==> config.mk <==
export PLATFORM = asap7
export DESIGN_NAME = slv_guard_rst_seq
export DESIGN_NICKNAME = d
export VERILOG_FILES = /design/src/rtl/slv_guard_rst_seq.sv
export SDC_FILE = /design/constraint.sdc
export NUM_CORES = 1
export LEC_CHECK = 0
export BUFFER_PORTS_ARGS = -buffer_cell BUFx4_ASAP7_75t_R
export CAP_MARGIN = 30
export CORE_MARGIN = 2
export CORE_UTILIZATION = 45
export CORNER = TC
export CTS_CLUSTER_SIZE = 12
export DETAILED_ROUTE_END_ITERATION = 12
export PLACE_DENSITY = 0.64
export SYNTH_ARGS = -nofsm -noshare
export SYNTH_HDL_FRONTEND = slang
export SYNTH_SLANG_ARGS = --single-unit
==> constraint.sdc <==
# times in ps, capacitances in fF
create_clock -name clk -period 340 [get_ports clk]
set_input_delay 17 -clock clk [delete_from_list [all_inputs] [get_ports clk]]
set_output_delay 17 -clock clk [all_outputs]
set_load 3 [all_outputs]
==> src/rtl/slv_guard_rst_seq.sv <==
// slv_guard_rst_seq: recovery sequencer for an AXI slave behind slv_guard_top.
// On a reset request it isolates the slave port, holds the slave in reset,
// lets it settle, de-isolates it, and then pulses a clear back to the guard.
// All outputs are registered and decoded from the next state.
// Optional feature macro SLV_GUARD_RST_SEQ_TIMEOUT_EN bounds the isolate and
// de-isolate handshakes with a drain timer and flags expiry on timeout_o.
// Note: rst_n is an asynchronous, active-HIGH reset despite its name.

module slv_guard_rst_seq #(
    parameter int unsigned RstCycles    = 4,
    parameter int unsigned SettleCycles = 2,
    parameter int unsigned DrainTimeout = 256,
    parameter int unsigned CntWidth     = 8
) (
    input  logic                clk,
    input  logic                rst_n,
    input  logic                rst_req_i,
    output logic                isolate_o,
    input  logic                isolated_i,
    output logic                slv_rst_no,
    output logic                guard_clr_o,
    output logic                busy_o,
    output logic [CntWidth-1:0] rst_cnt_o,
    output logic                timeout_o
);

    localparam int unsigned MaxRs  = (RstCycles > SettleCycles) ? RstCycles : SettleCycles;
    localparam int unsigned MaxCnt = (MaxRs > DrainTimeout) ? MaxRs : DrainTimeout;
    localparam int unsigned CW     = $clog2(MaxCnt + 1);

    localparam logic [2:0] StIdle    = 3'd0;
    localparam logic [2:0] StIsolate = 3'd1;
    localparam logic [2:0] StReset   = 3'd2;
    localparam logic [2:0] StSettle  = 3'd3;
    localparam logic [2:0] StRelease = 3'd4;
    localparam logic [2:0] StClear   = 3'd5;

    logic [2:0]          state_q, state_d;
    logic [CW-1:0]       cnt_q, cnt_d;
    logic                isolate_q, isolate_d;
    logic                slv_rst_n_q, slv_rst_n_d;
    logic                clr_q, clr_d;
    logic                busy_q, busy_d;
    logic [CntWidth-1:0] rst_cnt_q, rst_cnt_d;
`ifdef SLV_GUARD_RST_SEQ_TIMEOUT_EN
    logic                timeout_q, timeout_d;
`endif

    // Next-state and cycle counter: a single down-counter is shared by all timed states.
    always_comb begin
        state_d = state_q;
        cnt_d   = cnt_q;
`ifdef SLV_GUARD_RST_SEQ_TIMEOUT_EN
        timeout_d = timeout_q;
`endif
        case (state_q)
            StIdle: begin
                // Requests are only honoured here; anything seen mid-sequence is dropped.
                if (rst_req_i) begin
                    state_d = StIsolate;
`ifdef SLV_GUARD_RST_SEQ_TIMEOUT_EN
                    cnt_d = CW'(DrainTimeout - 1);
`endif
                end
            end
            StIsolate: begin
                if (isolated_i) begin
                    state_d = StReset;
                    cnt_d   = CW'(RstCycles - 1);
                end
`ifdef SLV_GUARD_RST_SEQ_TIMEOUT_EN
                else if (cnt_q == '0) begin
                    // Drain never completed: reset the slave anyway.
                    state_d   = StReset;
                    cnt_d     = CW'(RstCycles - 1);
                    timeout_d = 1'b1;
                end else begin
                    cnt_d = cnt_q - CW'(1);
                end
`endif
            end
            StReset: begin
                if (cnt_q == '0) begin
                    state_d = StSettle;
                    cnt_d   = CW'(SettleCycles);
                end else begin
                    cnt_d = cnt_q - CW'(1);
                end
            end
            StSettle: begin
                if (cnt_q == '0) begin
                    state_d = StRelease;
`ifdef SLV_GUARD_RST_SEQ_TIMEOUT_EN
                    cnt_d = CW'(DrainTimeout - 1);
`endif
                end else begin
                    cnt_d = cnt_q - CW'(1);
                end
            end
            StRelease: begin
                if (!isolated_i) begin
                    state_d = StClear;
                end
`ifdef SLV_GUARD_RST_SEQ_TIMEOUT_EN
                else if (cnt_q == '0) begin
                    state_d   = StClear;
                    timeout_d = 1'b1;
                end else begin
                    cnt_d = cnt_q - CW'(1);
                end
`endif
            end
            StClear: begin
                state_d = StIdle;
            end
            default: begin
                state_d = StIdle;
            end
        endcase
    end

    // Output decode from the next state so every output comes straight from a flop.
    always_comb begin
        isolate_d   = (state_d == StIsolate) || (state_d == StReset) || (state_d == StSettle);
        slv_rst_n_d = (state_d != StReset);
        clr_d       = (state_d == StClear);
        busy_d      = (state_d != StIdle);
        rst_cnt_d   = rst_cnt_q;
        if ((state_d == StClear) && (rst_cnt_q != {CntWidth{1'b1}})) begin
            rst_cnt_d = rst_cnt_q + CntWidth'(1);
        end
    end

    // State, counter and output registers; async reset releases the slave at once.
    always_ff @(posedge clk or posedge rst_n) begin
        if (rst_n) begin
            state_q     <= StIdle;
            cnt_q       <= '0;
            isolate_q   <= 1'b0;
            slv_rst_n_q <= 1'b1;
            clr_q       <= 1'b0;
            busy_q      <= 1'b0;
            rst_cnt_q   <= '0;
        end else begin
            state_q     <= state_d;
            cnt_q       <= cnt_d;
            isolate_q   <= isolate_d;
            slv_rst_n_q <= slv_rst_n_d;
            clr_q       <= clr_d;
            busy_q      <= busy_d;
            rst_cnt_q   <= rst_cnt_d;
        end
    end

`ifdef SLV_GUARD_RST_SEQ_TIMEOUT_EN
    // Sticky drain-timeout flag, cleared only by rst_n.
    always_ff @(posedge clk or posedge rst_n) begin
        if (rst_n) begin
            timeout_q <= 1'b0;
        end else begin
            timeout_q <= timeout_d;
        end
    end

    assign timeout_o = timeout_q;
`else
    assign timeout_o = 1'b0;
`endif

    assign isolate_o   = isolate_q;
    assign slv_rst_no  = slv_rst_n_q;
    assign guard_clr_o = clr_q;
    assign busy_o      = busy_q;
    assign rst_cnt_o   = rst_cnt_q;

endmodule

Yosys cells after proc, flatten, opt, wreduce, memory -nomap -nowiden

Cells that the tools add are included.
W data, S select, Z words.

$add $sub $neg: 2
Equal/unequal tests: 12
Multiplexer cells: 10
Reduce and logical (&&, ||, !) cells: 8

Operators with widths:

| cell                  | count |
|---|---|
| $mux W9               | 3 |
| $pmux W9 S3           | 1 |
| $mux W3               | 5 |
| $pmux W3 S5           | 1 |
| $eq A3 B2 Y1 const B  | 4 |
| $logic_not A9 Y1      | 1 |
| $sub A9 B1 Y9 const B | 1 |
| $add A8 B1 Y8 const B | 1 |
| $ne A8 B8 Y1 const B  | 1 |
| $eq A3 B1 Y1 const B  | 2 |
| $eq A3 B3 Y1 const B  | 2 |
| $reduce_bool A3 Y1    | 2 |
| $ne A2 B2 Y1 const B  | 2 |
| $logic_not A3 Y1      | 1 |
| $ne A3 B2 Y1 const B  | 1 |
| $reduce_and A3 Y1     | 1 |
| $logic_or A1 B1 Y1    | 2 |
| $logic_and A1 B1 Y1   | 1 |

Register bits: 24
Input port bits: 4
Output and inout bits: 13
Logic and storage cells: 39

Depth between registers and ports, before layout

Gate-level depths: netlist of the first run.

Word-level depth: 6
Depth in mapped cells: 7

Worst setup path before layout of the first run

Ideal clock, no wire load.

Path kind: flip-flop to flip-flop
Start: register cnt_q[3]
End: register cnt_q[3]
Library setup time: 21.4 ps
Arrival time: 238.5 ps
Setup slack: 80.2 ps
Cell stages (with the launch flop): 6
Buffers on the path: 0
Clock period less this slack: 259.8 ps
Cell sequence: DFFASRHQNx1 > AND5x2 > NAND3x2 > OR3x2 > NAND2x1 > AO221x1

Cells in the longest elaborated chain, start to end: 3
Elaborated cells on any way between the ends: 7
Classes of those cells: add/sub (1); eq/ne (1); mux (3); reduce/logical (2)

Ends and longest elaborated chain:

| element                                           | RTL line | RTL |
|---|---|---|
| start: declaration                                | 39       | `logic [CW-1:0] cnt_q, cnt_d;` |
| start signal: assignment                          | 146      | `cnt_q <= cnt_d;` |
| $sub A9 B1 Y9 or $logic_not A9 Y1 (tied branches) | --       |  |
| $mux W9, or another cell as far along             | 91       | `if (cnt_q == '0) begin` |
| $pmux W9 S3 or $reduce_and A3 Y1 (tied branches)  | --       |  |

Several ways; a longest one is shown, not always the timed one. The select of a mux whose other input is x is not followed.
A chain may end at the register's enable or synchronous reset.

Final worst setup path of the first run

Start: register cnt_q[0]
End: register cnt_q[3]

The elaborated chain is that of the path after synthesis.

==> out/qor.txt, run 1 <==
Status: finished clean
Detailed-routed wire length on M3: 167 um
Number of vias per cell after detailed routing: 5.899
Power share of the combinational group: 0.490
Clock share of power: 0.107
Count of cell types in the netlist: 36
Pre-CTS setup slack: 58.98 ps
Seq cells post-synth: 24
Total vias in the final route: 1,345
Biggest area contributors in the synthesized netlist: DFFASRHQNx1_ASAP7_75t_R, INVx1_ASAP7_75t_R, NAND2x1_ASAP7_75t_R, AND2x2_ASAP7_75t_R, OR3x1_ASAP7_75t_R
Period minus WS final: 282.6 ps
CP max stage cell: DFFASRHQNx1_ASAP7_75t_R
Mean instance size in the synthesized netlist: 0.1432 um^2
Ordered list of cells on the worst path: AND5x2 -> NAND3x2 -> OR3x2 -> NAND2x1 -> AO221x1
Insertion delay of the later-clocked pin in the worst-skew pair: 49 ps
Number of global-route vias before repair: 1,218
Final weighted congestion of routability-driven global placement: 0.5091
Post-Route Skew: 4.599 ps
First-pass DRT Iterations: 3
Initial DRC count: 54
Area of the die: 114.4 um^2
Max Freq: 3.538 GHz
Placement Rows: 24
Number of cells in the design after placement: 223
Post-synth top area share: 0.4505
Root buffer cell: BUFx2_ASAP7_75t_R
Die Y: 10.70 um
Final TNS setup: 0 ps
Starting density of the core: 0.4692
Commonest cells after routing, fill and taps aside: INVx1_ASAP7_75t_R, DFFASRHQNx1_ASAP7_75t_R, TIEHIx1_ASAP7_75t_R
Critical path required time: 377 ps
M4 layer wire length in the routed design: 26 um
Clock-pin slew of the registers on the worst-case setup and hold paths: 42 ps
Static leakage: 16.44 nW
Library cell occupying the most area in the post-synthesis netlist: DFFASRHQNx1_ASAP7_75t_R
Commonest non-fill, non-tap cell in the layout: INVx1_ASAP7_75t_R
Largest net degree at the start of global routing: 17
Worst hold slack after final layout: 1.542 ps
Number of instances in the synthesized netlist: 141
Detailed Place HPWL: 281.9 um
Sort of element at the start of the critical path: flip-flop
Max-slew violations: 0
Post-DRT Antenna Nets: 0
Total GRT Usage: 0.03800
Cell internal power dissipation: 0.2028 mW
Number of nets in the finished design: 185
Synthesized-area fraction occupied by and/or/nand/nor cells: 0.2534
Post-route DRC: 0
Chip width: 10.70 um
Wire length of the first global-routing pass: 566 um
Remaining global-route overflow: 0
Total detailed-routing wirelength: 349 um
Slew Limit Headroom: 0.5732
Placed cell area: 23.68 um^2
Share of synthesized area occupied by flip-flops and latches: 0.4505
Post-synthesis compound-gate area fraction: 0.1661
Peak per-stage delay on the critical path: 89 ps
Slew of the pin with the lowest slew margin: 136.6 ps
Clock tree from TritonCTS: built
Design Power: 0.3374 mW
Cell Count, Final, Fillers Out: 228
Buffer depth of the longest clock path: 2
Std-Cell Core Area: 43.04 um^2
Signed area change from the synthesized netlist to the final layout: 19.06%
Maxcap violations: 0
Final instance area: 24.04 um^2
Register-to-Register Setup Slack: 57 ps
Data arrival time of the critical path: 319 ps
Switching power of the nets: 0.1345 mW
Total number of yosys warnings: 1
Max FO, Critical Path: 7
Type of the tightest min-delay check: input port to flip-flop
Adder-cell share of the synthesized area: 0
# clock sinks: 24
Final setup fails: 0
Number of input and output port buffers inserted: 15
TritonCTS Buffers: 3
Setup crit end kind: flip-flop
Switching Fraction: 0.3988
Number of buffers added for setup after CTS: 0
Antenna diode count: 0
Part of the cycle the worst path needs: 0.8312
Final WS setup: 57.39 ps
Post-synthesis cell area: 20.19 um^2
Xor/xnor share of the synthesized area: 0.04043
RSZ-0062 raised after global routing: false
Number of placed I/O pins: 17
Start-to-end type of the worst setup path: flip-flop to flip-flop
Routed wire length per instance: 1.531 um
Number of failing hold endpoints at the final stage: 0
Sequential Power Share: 0.403
M2 routed wirelength after detailed routing: 148 um
Share of the core filled with cells in the final layout: 0.5586
Power Dens Cells: 14,030 nW/um^2
Peak supply drop: 2801 uV
Dominant combinational cell family by area after synthesis: simple AND/OR/NAND/NOR gates
H-tree level count: 1
Share of post-route cells with drive strength above 1: 0.3222
[worst max-delay path, delay by kind of cell (launching register included)]
| family | cells | cell delay (ps) |
|---|---|---|
| flip-flops | 1 | 89 |
| AO/OA/AOI/OAI | 1 | 33 |
| AND/OR/NAND/NOR | 4 | 146 |
[area by class of cell]
type | instances | area [um^2]
tie cells | 25 | 1.094
inverters | 27 | 1.181
multi-input cells | 83 | 9.287
repair buffers | 17 | 1.691
clock inverters | 1 | 0.07290
well taps | 48 | 1.400
clock buffers | 3 | 0.2187
flip-flops and latches | 24 | 9.098
fillers | 239 | 19.00
[metal layers]
metal	GRT usage	part of all wire	up-vias
M7	0	0	-
M6	0	0	0
M5	0.008846	0.017	0
M4	0.01146	0.074	9
M3	0.07312	0.48	59
M2	0.09059	0.42	759
M1	-	-	518
[synthesized netlist by cell type]
cell type and number:
INVx1_ASAP7_75t_R 27, DFFASRHQNx1_ASAP7_75t_R 24, NAND2x1_ASAP7_75t_R 9, AND2x2_ASAP7_75t_R 8
OR3x1_ASAP7_75t_R 8, AO21x1_ASAP7_75t_R 7, OA21x2_ASAP7_75t_R 6, AND3x1_ASAP7_75t_R 4
AOI21x1_ASAP7_75t_R 4, OA211x2_ASAP7_75t_R 4, OR2x2_ASAP7_75t_R 4, XNOR2x2_ASAP7_75t_R 4
AND4x2_ASAP7_75t_R 3, NOR2x1_ASAP7_75t_R 3, AND5x1_ASAP7_75t_R 2, BUFx4f_ASAP7_75t_R 2
OR4x1_ASAP7_75t_R 2, OR5x1_ASAP7_75t_R 2, AND4x1_ASAP7_75t_R 1, AND5x2_ASAP7_75t_R 1
AO211x2_ASAP7_75t_R 1, AO21x2_ASAP7_75t_R 1, AO221x1_ASAP7_75t_R 1, AO22x2_ASAP7_75t_R 1
AO31x2_ASAP7_75t_R 1, BUFx2_ASAP7_75t_R 1, BUFx3_ASAP7_75t_R 1, BUFx6f_ASAP7_75t_R 1
NAND3x1_ASAP7_75t_R 1, NAND3x2_ASAP7_75t_R 1, OA31x2_ASAP7_75t_R 1, OAI21x1_ASAP7_75t_R 1
OR3x2_ASAP7_75t_R 1, TIEHIx1_ASAP7_75t_R 1, TIELOx1_ASAP7_75t_R 1, XNOR2x1_ASAP7_75t_R 1
[logic make-up (layout without fill, tap and decap cells)]
family	after synthesis	in the layout
XOR/XNOR	5	5
buffers and inverters	32	48
AO/OA/AOI/OAI	28	28
AND/OR/NAND/NOR	50	50
flip-flops	24	24
other	2	25
[final timing paths]
| kind | to | cells after the start | startpoint |
|---|---|---|---|
| setup / recovery | cnt_q[3] | 5 | cnt_q[0] |
| hold / removal | guard_clr_o | 3 | isolated_i |
| setup reg to reg | cnt_q[3] | 5 | cnt_q[0] |
| hold reg to reg | rst_cnt_o[7] | 1 | rst_cnt_o[7] |
| max in group asynchronous | guard_clr_o | 4 | rst_n |
| min in group asynchronous | state_q[0] | 3 | rst_n |
[power by group through the flow]
stage | Clock, mW | Sequential [mW] | Combinational, mW
floorplan | 0 | 0.128 | 0.159
global placement | 0 | 0.138 | 0.165
detailed placement | 0 | 0.139 | 0.165
global route | 0.0392 | 0.138 | 0.173
CTS | 0.0377 | 0.136 | 0.166
finish | 0.0360 | 0.136 | 0.165
[state kept, by name, indices dropped and copies added, names as in the netlist]
register	flops
cnt_q	9
rst_cnt_o	8
state_q	3
busy_o	1
guard_clr_o	1
isolate_o	1
slv_rst_no	1
[what timing repair did]
item                      4_1_cts  5_1_grt
hold endpoints to repair        4        0
resized for setup               0        0
hold buffers                    1        0
Power figures use the tool's default switching activity.
==> run 2: changes to the inputs <==
--- a/config.mk
+++ b/config.mk
@@ -12,7 +12,7 @@
 export CORNER = TC
 export CTS_CLUSTER_SIZE = 12
 export DETAILED_ROUTE_END_ITERATION = 12
-export PLACE_DENSITY = 0.64
+export PLACE_DENSITY = 0.66
 export SYNTH_ARGS = -nofsm -noshare
 export SYNTH_HDL_FRONTEND = slang
 export SYNTH_SLANG_ARGS = --single-unit
==> constraint.sdc (replaced) <==
# times in ps, capacitances in fF
create_clock -name clk -period 230 [get_ports clk]
set_input_delay 11.5 -clock clk [delete_from_list [all_inputs] [get_ports clk]]
set_output_delay 11.5 -clock clk [all_outputs]
set_load 3 [all_outputs]
==> out/qor.txt, run 2 (synthesis results as in run 1) <==
Post-Route Skew: 5.329 ps (was 4.599 ps)
Wire length of the first global-routing pass: 704 um (was 566 um)
Signed area change from the synthesized netlist to the final layout: 45.78% (was 19.06%)
Root buffer cell: BUFx2_ASAP7_75t_R (unchanged)
Sort of element at the start of the critical path: flip-flop (unchanged)
Design Power: 0.6364 mW (was 0.3374 mW)
Detailed-routed wire length on M3: 211 um (was 167 um)
Max FO, Critical Path: 6 (was 7)
M2 routed wirelength after detailed routing: 167 um (was 148 um)
Total detailed-routing wirelength: 418 um (was 349 um)
Final WS setup: -21.20 ps (was 57.39 ps)
Period minus WS final: 251.2 ps (was 282.6 ps)
Total vias in the final route: 1,594 (was 1,345)
Slew of the pin with the lowest slew margin: 125.5 ps (was 136.6 ps)
Chip width: 10.70 um (unchanged)
Clock share of power: 0.085 (was 0.107)
Std-Cell Core Area: 43.04 um^2 (unchanged)
Max Freq: 3.981 GHz (was 3.538 GHz)
Cell internal power dissipation: 0.3983 mW (was 0.2028 mW)
Static leakage: 26.26 nW (was 16.44 nW)
Data arrival time of the critical path: 291 ps (was 319 ps)
Switching power of the nets: 0.2380 mW (was 0.1345 mW)
M4 layer wire length in the routed design: 31 um (was 26 um)
Number of global-route vias before repair: 1,535 (was 1,218)
Number of nets in the finished design: 235 (was 185)
Commonest cells after routing, fill and taps aside: BUFx3_ASAP7_75t_R, INVx1_ASAP7_75t_R, DFFASRHQNx1_ASAP7_75t_R, TIEHIx1_ASAP7_75t_R, BUFx4_ASAP7_75t_R (was INVx1_ASAP7_75t_R, DFFASRHQNx1_ASAP7_75t_R, TIEHIx1_ASAP7_75t_R)
Buffer depth of the longest clock path: 2 (unchanged)
Largest reg by FF count: cnt_q (unchanged)
TritonCTS Buffers: 3 (unchanged)
Power share of the combinational group: 0.637 (was 0.490)
Insertion delay of the later-clocked pin in the worst-skew pair: 51 ps (was 49 ps)
Worst hold slack after final layout: 6.455 ps (was 1.542 ps)
Clock tree from TritonCTS: built (unchanged)
Slew Limit Headroom: 0.6077 (was 0.5732)
Clock-pin slew of the registers on the worst-case setup and hold paths: 42 ps (about the same)
Ordered list of cells on the worst path: AND5x2 -> NAND3x2 -> OR3x2 -> AND5x1 -> OA21x2 (was AND5x2 -> NAND3x2 -> OR3x2 -> NAND2x1 -> AO221x1)
Final weighted congestion of routability-driven global placement: 0.5192 (was 0.5091)
Post-route DRC: 0 (unchanged)
Number of placed I/O pins: 17 (unchanged)
Detailed Place HPWL: 329.2 um (was 281.9 um)
Flip-flop count of the largest register, all copies and words added: 9 (unchanged)
Power Dens Cells: 21,620 nW/um^2 (was 14,030 nW/um^2)
First-pass DRT Iterations: 3 (unchanged)
Violated checks: setup timing
Number of filler instances in the final layout: 217 (was 239)
Number of cells in the design after placement: 261 (was 223)
H-tree level count: 1 (unchanged)
Share of post-route cells with drive strength above 1: 0.5000 (was 0.3222)
Number of failing hold endpoints at the final stage: 0 (unchanged)
Number of input and output port buffers inserted: 15 (unchanged)
Peak per-stage delay on the critical path: 73 ps (was 89 ps)
Status: complete, but fails checks (was finished clean)
Maxcap violations: 0 (unchanged)
Commonest non-fill, non-tap cell in the layout: BUFx3_ASAP7_75t_R (was INVx1_ASAP7_75t_R)
Part of the cycle the worst path needs: 1.092 (was 0.8312)
Peak supply drop: 4244 uV (was 2801 uV)
Starting density of the core: 0.4692 (unchanged)
Antenna diode count: 0 (unchanged)
Max-slew violations: 0 (unchanged)
Setup crit end kind: flip-flop (unchanged)
Type of the tightest min-delay check: input port to async pin (was input port to flip-flop)
Number of vias per cell after detailed routing: 5.734 (was 5.899)
Final setup fails: 17 (was 0)
Initial DRC count: 30 (was 54)
Total GRT Usage: 0.04757 (was 0.03800)
Area of the die: 114.4 um^2 (unchanged)
Die Y: 10.70 um (unchanged)
Start-to-end type of the worst setup path: flip-flop to flip-flop (unchanged)
Sequential Power Share: 0.279 (was 0.403)
Critical path required time: 270 ps (was 377 ps)
Routed wire length per instance: 1.504 um (was 1.531 um)
Cell Count, Final, Fillers Out: 278 (was 228)
Share of the core filled with cells in the final layout: 0.6839 (was 0.5586)
Remaining global-route overflow: 0 (unchanged)
Placement Rows: 24 (unchanged)
Switching Fraction: 0.3740 (was 0.3988)
Largest net degree at the start of global routing: 15 (was 17)
RSZ-0062 raised after global routing: true (was false)
CP max stage cell: DFFASRHQNx1_ASAP7_75t_R (unchanged)
# clock sinks: 24 (unchanged)
Post-DRT Antenna Nets: 0 (unchanged)
[run 2: layout make-up]
class                           instances  area [um^2]  share of cell area
Multi-Input combinational cell         84        10.07              0.3422
Tie cell                               25        1.094             0.03715
Clock inverter                          1      0.07290            0.002476
Inverter                               27        1.210             0.04111
Clock buffer                            3       0.2187            0.007429
Tap cell                               48        1.400             0.04755
Timing Repair Buffer                   66        6.269              0.2130
Sequential cell                        24        9.098              0.3091
[run 2: metal layers]
metal | vias up | GRT usage | part of all wire
M1 | 620 | - | -
M2 | 884 | 0.1054 | 0.40
M3 | 76 | 0.1001 | 0.50
M4 | 14 | 0.01254 | 0.074
M5 | 0 | 0.01069 | 0.022
M6 | 0 | 0 | 0
M7 | - | 0 | 0
[run 2: stage by stage]
step | setup TNS, ps | setup WS, ps | cell area, um^2
after floorplan | -255.2 | -29.43 | 21.30
after global placement | -242.2 | -22.76 | 27.08
after detailed placement | -296.2 | -31.55 | 27.08
after CTS | -182.0 | -19.22 | 29.32
after global routing | -268.7 | -24.52 | 29.44
final | -184.5 | -21.20 | 29.44
[run 2: worst max-delay path: cells and delay by family, from the launching register on]
family / cells / cell delay (ps)
simple gates: 4 / 142
flops: 1 / 73
compound gates: 1 / 24
[run 2: final timing paths]
path / from / end / slack [ps] / cells after the start
max: cnt_q[0] / cnt_q[7] / -21 / 5
min: rst_n / cnt_q[3] / 6 / 3
max reg2reg: cnt_q[0] / cnt_q[7] / -21 / 5
min reg2reg: rst_cnt_o[7] / rst_cnt_o[7] / 56 / 1
max in group asynchronous: rst_n / state_q[0] / 142 / 4
min in group clk: rst_req_i / busy_o / 7 / 3
[run 2: what timing repair did]
item,in CTS,in global routing
setup buffers,11,2
gates resized for setup,11,3
cloned,1,0
hold endpoints to repair,12,0
setup endpoints to repair,19,20
hold buffers,1,0
pin swaps,14,10
[run 2: power by group through the flow]
stage	Clock [mW]	Combinational, mW	Sequential (mW)
after floorplan	0	0.238	0.190
after global placement	0	0.338	0.186
after detailed placement	0	0.342	0.187
after CTS	0.0551	0.399	0.178
after global routing	0.0582	0.420	0.179
final	0.0538	0.405	0.177
==> run 3: changes to the inputs <==
--- a/config.mk
+++ b/config.mk
@@ -5,6 +5,7 @@
 export SDC_FILE = /design/constraint.sdc
 export NUM_CORES = 1
 export LEC_CHECK = 0
+export ABC_AREA = 1
 export BUFFER_PORTS_ARGS = -buffer_cell BUFx4_ASAP7_75t_R
 export CAP_MARGIN = 30
 export CORE_MARGIN = 2
==> out/qor.txt, run 3 <==
Status: complete, but fails checks (unchanged)
Peak per-stage delay on the critical path: 73 ps (about the same)
Period minus WS final: 260.6 ps (was 251.2 ps)
Count of cell types in the netlist: 27 (was 36)
Sort of element at the start of the critical path: flip-flop (unchanged)
Placement Rows: 26 (was 24)
Chip width: 11.21 um (was 10.70 um)
TritonCTS Buffers: 3 (unchanged)
Worst hold slack after final layout: 8.883 ps (was 6.455 ps)
H-tree level count: 1 (unchanged)
Ordered list of cells on the worst path: NAND2x1 -> NOR2x1 -> NAND3x1 -> OAI21x1 -> NAND2x2 -> OAI21x1 -> NAND2x2 (was AND5x2 -> NAND3x2 -> OR3x2 -> AND5x1 -> OA21x2)
Cell class contributing the biggest share of worst-path delay: simple AND/OR/NAND/NOR gates (unchanged)
Number of failing hold endpoints at the final stage: 0 (unchanged)
CP max stage cell: DFFASRHQNx1_ASAP7_75t_R (unchanged)
Static leakage: 28.70 nW (was 26.26 nW)
Clock-pin slew of the registers on the worst-case setup and hold paths: 43 ps (was 42 ps)
Leading cell type by number of instances after synthesis: DFFASRHQNx1_ASAP7_75t_R (was INVx1_ASAP7_75t_R)
Critical path required time: 262 ps (was 270 ps)
First-pass DRT Iterations: 4 (was 3)
Signed area change from the synthesized netlist to the final layout: 37.24% (was 45.78%)
Post-Route Skew: 5.989 ps (was 5.329 ps)
Post-route DRC: 0 (unchanged)
CP bufs+invs: 0 (unchanged)
Slew of the pin with the lowest slew margin: 67.61 ps (was 125.5 ps)
RSZ-0062 raised after global routing: true (unchanged)
Slew Limit Headroom: 0.7887 (was 0.6077)
Reg2Reg Launch Point: cnt_q[6] (was cnt_q[0])
Violated checks: setup timing (unchanged)
Root buffer cell: BUFx2_ASAP7_75t_R (unchanged)
Total vias in the final route: 1,567 (was 1,594)
Starting density of the core: 0.4679 (was 0.4692)
Start-to-end type of the worst setup path: flip-flop to flip-flop (unchanged)
Commonest non-fill, non-tap cell in the layout: BUFx3_ASAP7_75t_R (unchanged)
Peak supply drop: 4787 uV (was 4244 uV)
M2 routed wirelength after detailed routing: 149 um (was 167 um)
Largest net degree at the start of global routing: 19 (was 15)
Type of the tightest min-delay check: input port to async pin (unchanged)
Final weighted congestion of routability-driven global placement: 0.5634 (was 0.5192)
Buffer depth of the longest clock path: 2 (unchanged)
Detailed-routed wire length on M3: 231 um (was 211 um)
Final setup fails: 22 (was 17)
Data arrival time of the critical path: 293 ps (was 291 ps)
Biggest area contributors in the synthesized netlist: DFFASRHQNx1_ASAP7_75t_R, NAND2x2_ASAP7_75t_R, OAI21x1_ASAP7_75t_R, NAND2x1_ASAP7_75t_R, NAND3x1_ASAP7_75t_R (was DFFASRHQNx1_ASAP7_75t_R, INVx1_ASAP7_75t_R, NAND2x1_ASAP7_75t_R, AND2x2_ASAP7_75t_R, OR3x1_ASAP7_75t_R)
Final TNS setup: -517.1 ps (was -184.5 ps)
Crit path launch: cnt_q[6] (was cnt_q[0])
Synth async-reset ratio: 1.000 (unchanged)
Max Freq: 3.838 GHz (was 3.981 GHz)
Power Dens Cells: 19,550 nW/um^2 (was 21,620 nW/um^2)
Detailed Place HPWL: 338.5 um (was 329.2 um)
Flip-flop count of the largest register, all copies and words added: 9 (unchanged)
Maxcap violations: 0 (unchanged)
Commonest cells after routing, fill and taps aside: BUFx3_ASAP7_75t_R, DFFASRHQNx1_ASAP7_75t_R, TIEHIx1_ASAP7_75t_R (was BUFx3_ASAP7_75t_R, INVx1_ASAP7_75t_R, DFFASRHQNx1_ASAP7_75t_R, TIEHIx1_ASAP7_75t_R, BUFx4_ASAP7_75t_R)
Antenna diode count: 0 (unchanged)
Number of input and output port buffers inserted: 15 (unchanged)
Most used standard cells in the synthesized netlist: DFFASRHQNx1_ASAP7_75t_R, INVx1_ASAP7_75t_R, NAND2x1_ASAP7_75t_R, OAI21x1_ASAP7_75t_R, NAND2x2_ASAP7_75t_R (was INVx1_ASAP7_75t_R, DFFASRHQNx1_ASAP7_75t_R, NAND2x1_ASAP7_75t_R, AND2x2_ASAP7_75t_R, OR3x1_ASAP7_75t_R)
Placed cell area: 30.75 um^2 (was 27.08 um^2)
Number of nets in the finished design: 250 (was 235)
Share of post-route cells with drive strength above 1: 0.4653 (was 0.5000)
Routed wire length per instance: 1.384 um (was 1.504 um)
Initial DRC count: 30 (unchanged)
# clock sinks: 24 (unchanged)
Seq cells post-synth: 24 (unchanged)
Post-synth top area share: 0.3885 (was 0.4505)
Number of vias per cell after detailed routing: 5.276 (was 5.734)
Remaining global-route overflow: 0 (unchanged)
Post-synthesis cell area: 23.42 um^2 (was 20.19 um^2)
Insertion delay of the later-clocked pin in the worst-skew pair: 50 ps (was 51 ps)
Total GRT Usage: 0.04313 (was 0.04757)
Clock tree from TritonCTS: built (unchanged)
Share of synthesized area occupied by flip-flops and latches: 0.3885 (was 0.4505)
Std-Cell Core Area: 50.04 um^2 (was 43.04 um^2)
Setup crit end kind: flip-flop (unchanged)
Number of instances in the synthesized netlist: 155 (was 141)
Number of placed I/O pins: 17 (unchanged)
Largest reg by FF count: cnt_q (unchanged)
M4 layer wire length in the routed design: 25 um (was 31 um)
Final WS setup: -30.57 ps (was -21.20 ps)
Part of the cycle the worst path needs: 1.133 (was 1.092)
Final instance area: 32.13 um^2 (was 29.44 um^2)
Total number of yosys warnings: 1 (unchanged)
Post-DRT Antenna Nets: 0 (unchanged)
Total detailed-routing wirelength: 411 um (was 418 um)
Max FO, Critical Path: 8 (was 6)
Die Y: 11.21 um (was 10.70 um)
Most used flip-flop cell after synthesis: DFFASRHQNx1_ASAP7_75t_R (unchanged)
Max-slew violations: 0 (unchanged)
Area of the die: 125.7 um^2 (was 114.4 um^2)
Mean instance size in the synthesized netlist: 0.1511 um^2 (was 0.1432 um^2)
Number of filler instances in the final layout: 284 (was 217)
Library cell occupying the most area in the post-synthesis netlist: DFFASRHQNx1_ASAP7_75t_R (unchanged)
Number of global-route vias before repair: 1,611 (was 1,535)
Wire length of the first global-routing pass: 714 um (was 704 um)
run 3: worst min-delay path: stages:
cell,delay (ps)
BUFx2_ASAP7_75t_R,15
BUFx4_ASAP7_75t_R,24
BUFx2_ASAP7_75t_R,18
INVx1_ASAP7_75t_R,29
run 3: cell families (layout without fill, tap and decap cells):
kind of cell,count (synthesis),in the layout,share of synthesized area
DFF,24,24,0.3885
other,2,25,0.003736
xor gates and xnor gates,10,10,0.06849
and+or+nand+nor,60,60,0.3269
buffers and inverters,30,97,0.07472
AOI/OAI and AO/OA,29,29,0.1376
run 3: routing by layer:
metal,GRT usage,part of all wire
M7,0,0
M6,0,0
M5,0.007586,0.012
M4,0.01058,0.061
M3,0.09635,0.56
M2,0.09219,0.36
run 3: layout make-up:
cell class | count | area (um^2) | share of cell area
tap | 52 | 1.516 | 0.04719
tie | 25 | 1.094 | 0.03403
multi-input combinational | 99 | 12.60 | 0.3920
timing repair buffer | 66 | 6.138 | 0.1910
clock buffer | 4 | 0.3937 | 0.01225
sequential | 24 | 9.098 | 0.2831
inverter | 27 | 1.298 | 0.04038
run 3: final timing paths:
check	endpoint	slack [ps]	cells after the start
worst max-delay path	rst_cnt_o[4]	-31	7
worst min-delay path	rst_cnt_o[6]	9	4
worst max register to register	rst_cnt_o[4]	-31	7
worst min register to register	rst_cnt_o[7]	56	1
max in group asynchronous	slv_rst_no	128	5
min in group clk	guard_clr_o	33	6
run 3: through the flow:
step	setup WS, ps	util	std cells	power, mW
detailed placement	-23.67	0.6145	283	0.5399
global route	-37.89	0.6422	297	0.6520
CTS	-23.76	0.6375	295	0.6256
global placement	-17.91	0.6145	283	0.5323
finish	-30.57	0.6422	297	0.6282
floorplan	-45.13	-	178	0.4356
run 3: where the power goes:
group	internal (mW)	total (mW)	switching (mW)
logic	0.198	0.401	0.203
clock network	0.0281	0.0659	0.0378
registers	0.140	0.161	0.0213
run 3: timing repair:
| action | in CTS | in global routing |
|---|---|---|
| endpoints found under the setup margin | 22 | 22 |
| resized for setup | 3 | 1 |
| endpoints found under the hold margin | 6 | 0 |
| setup buffers | 6 | 2 |
| pin swaps | 15 | 6 |
| hold buffers | 2 | 0 |
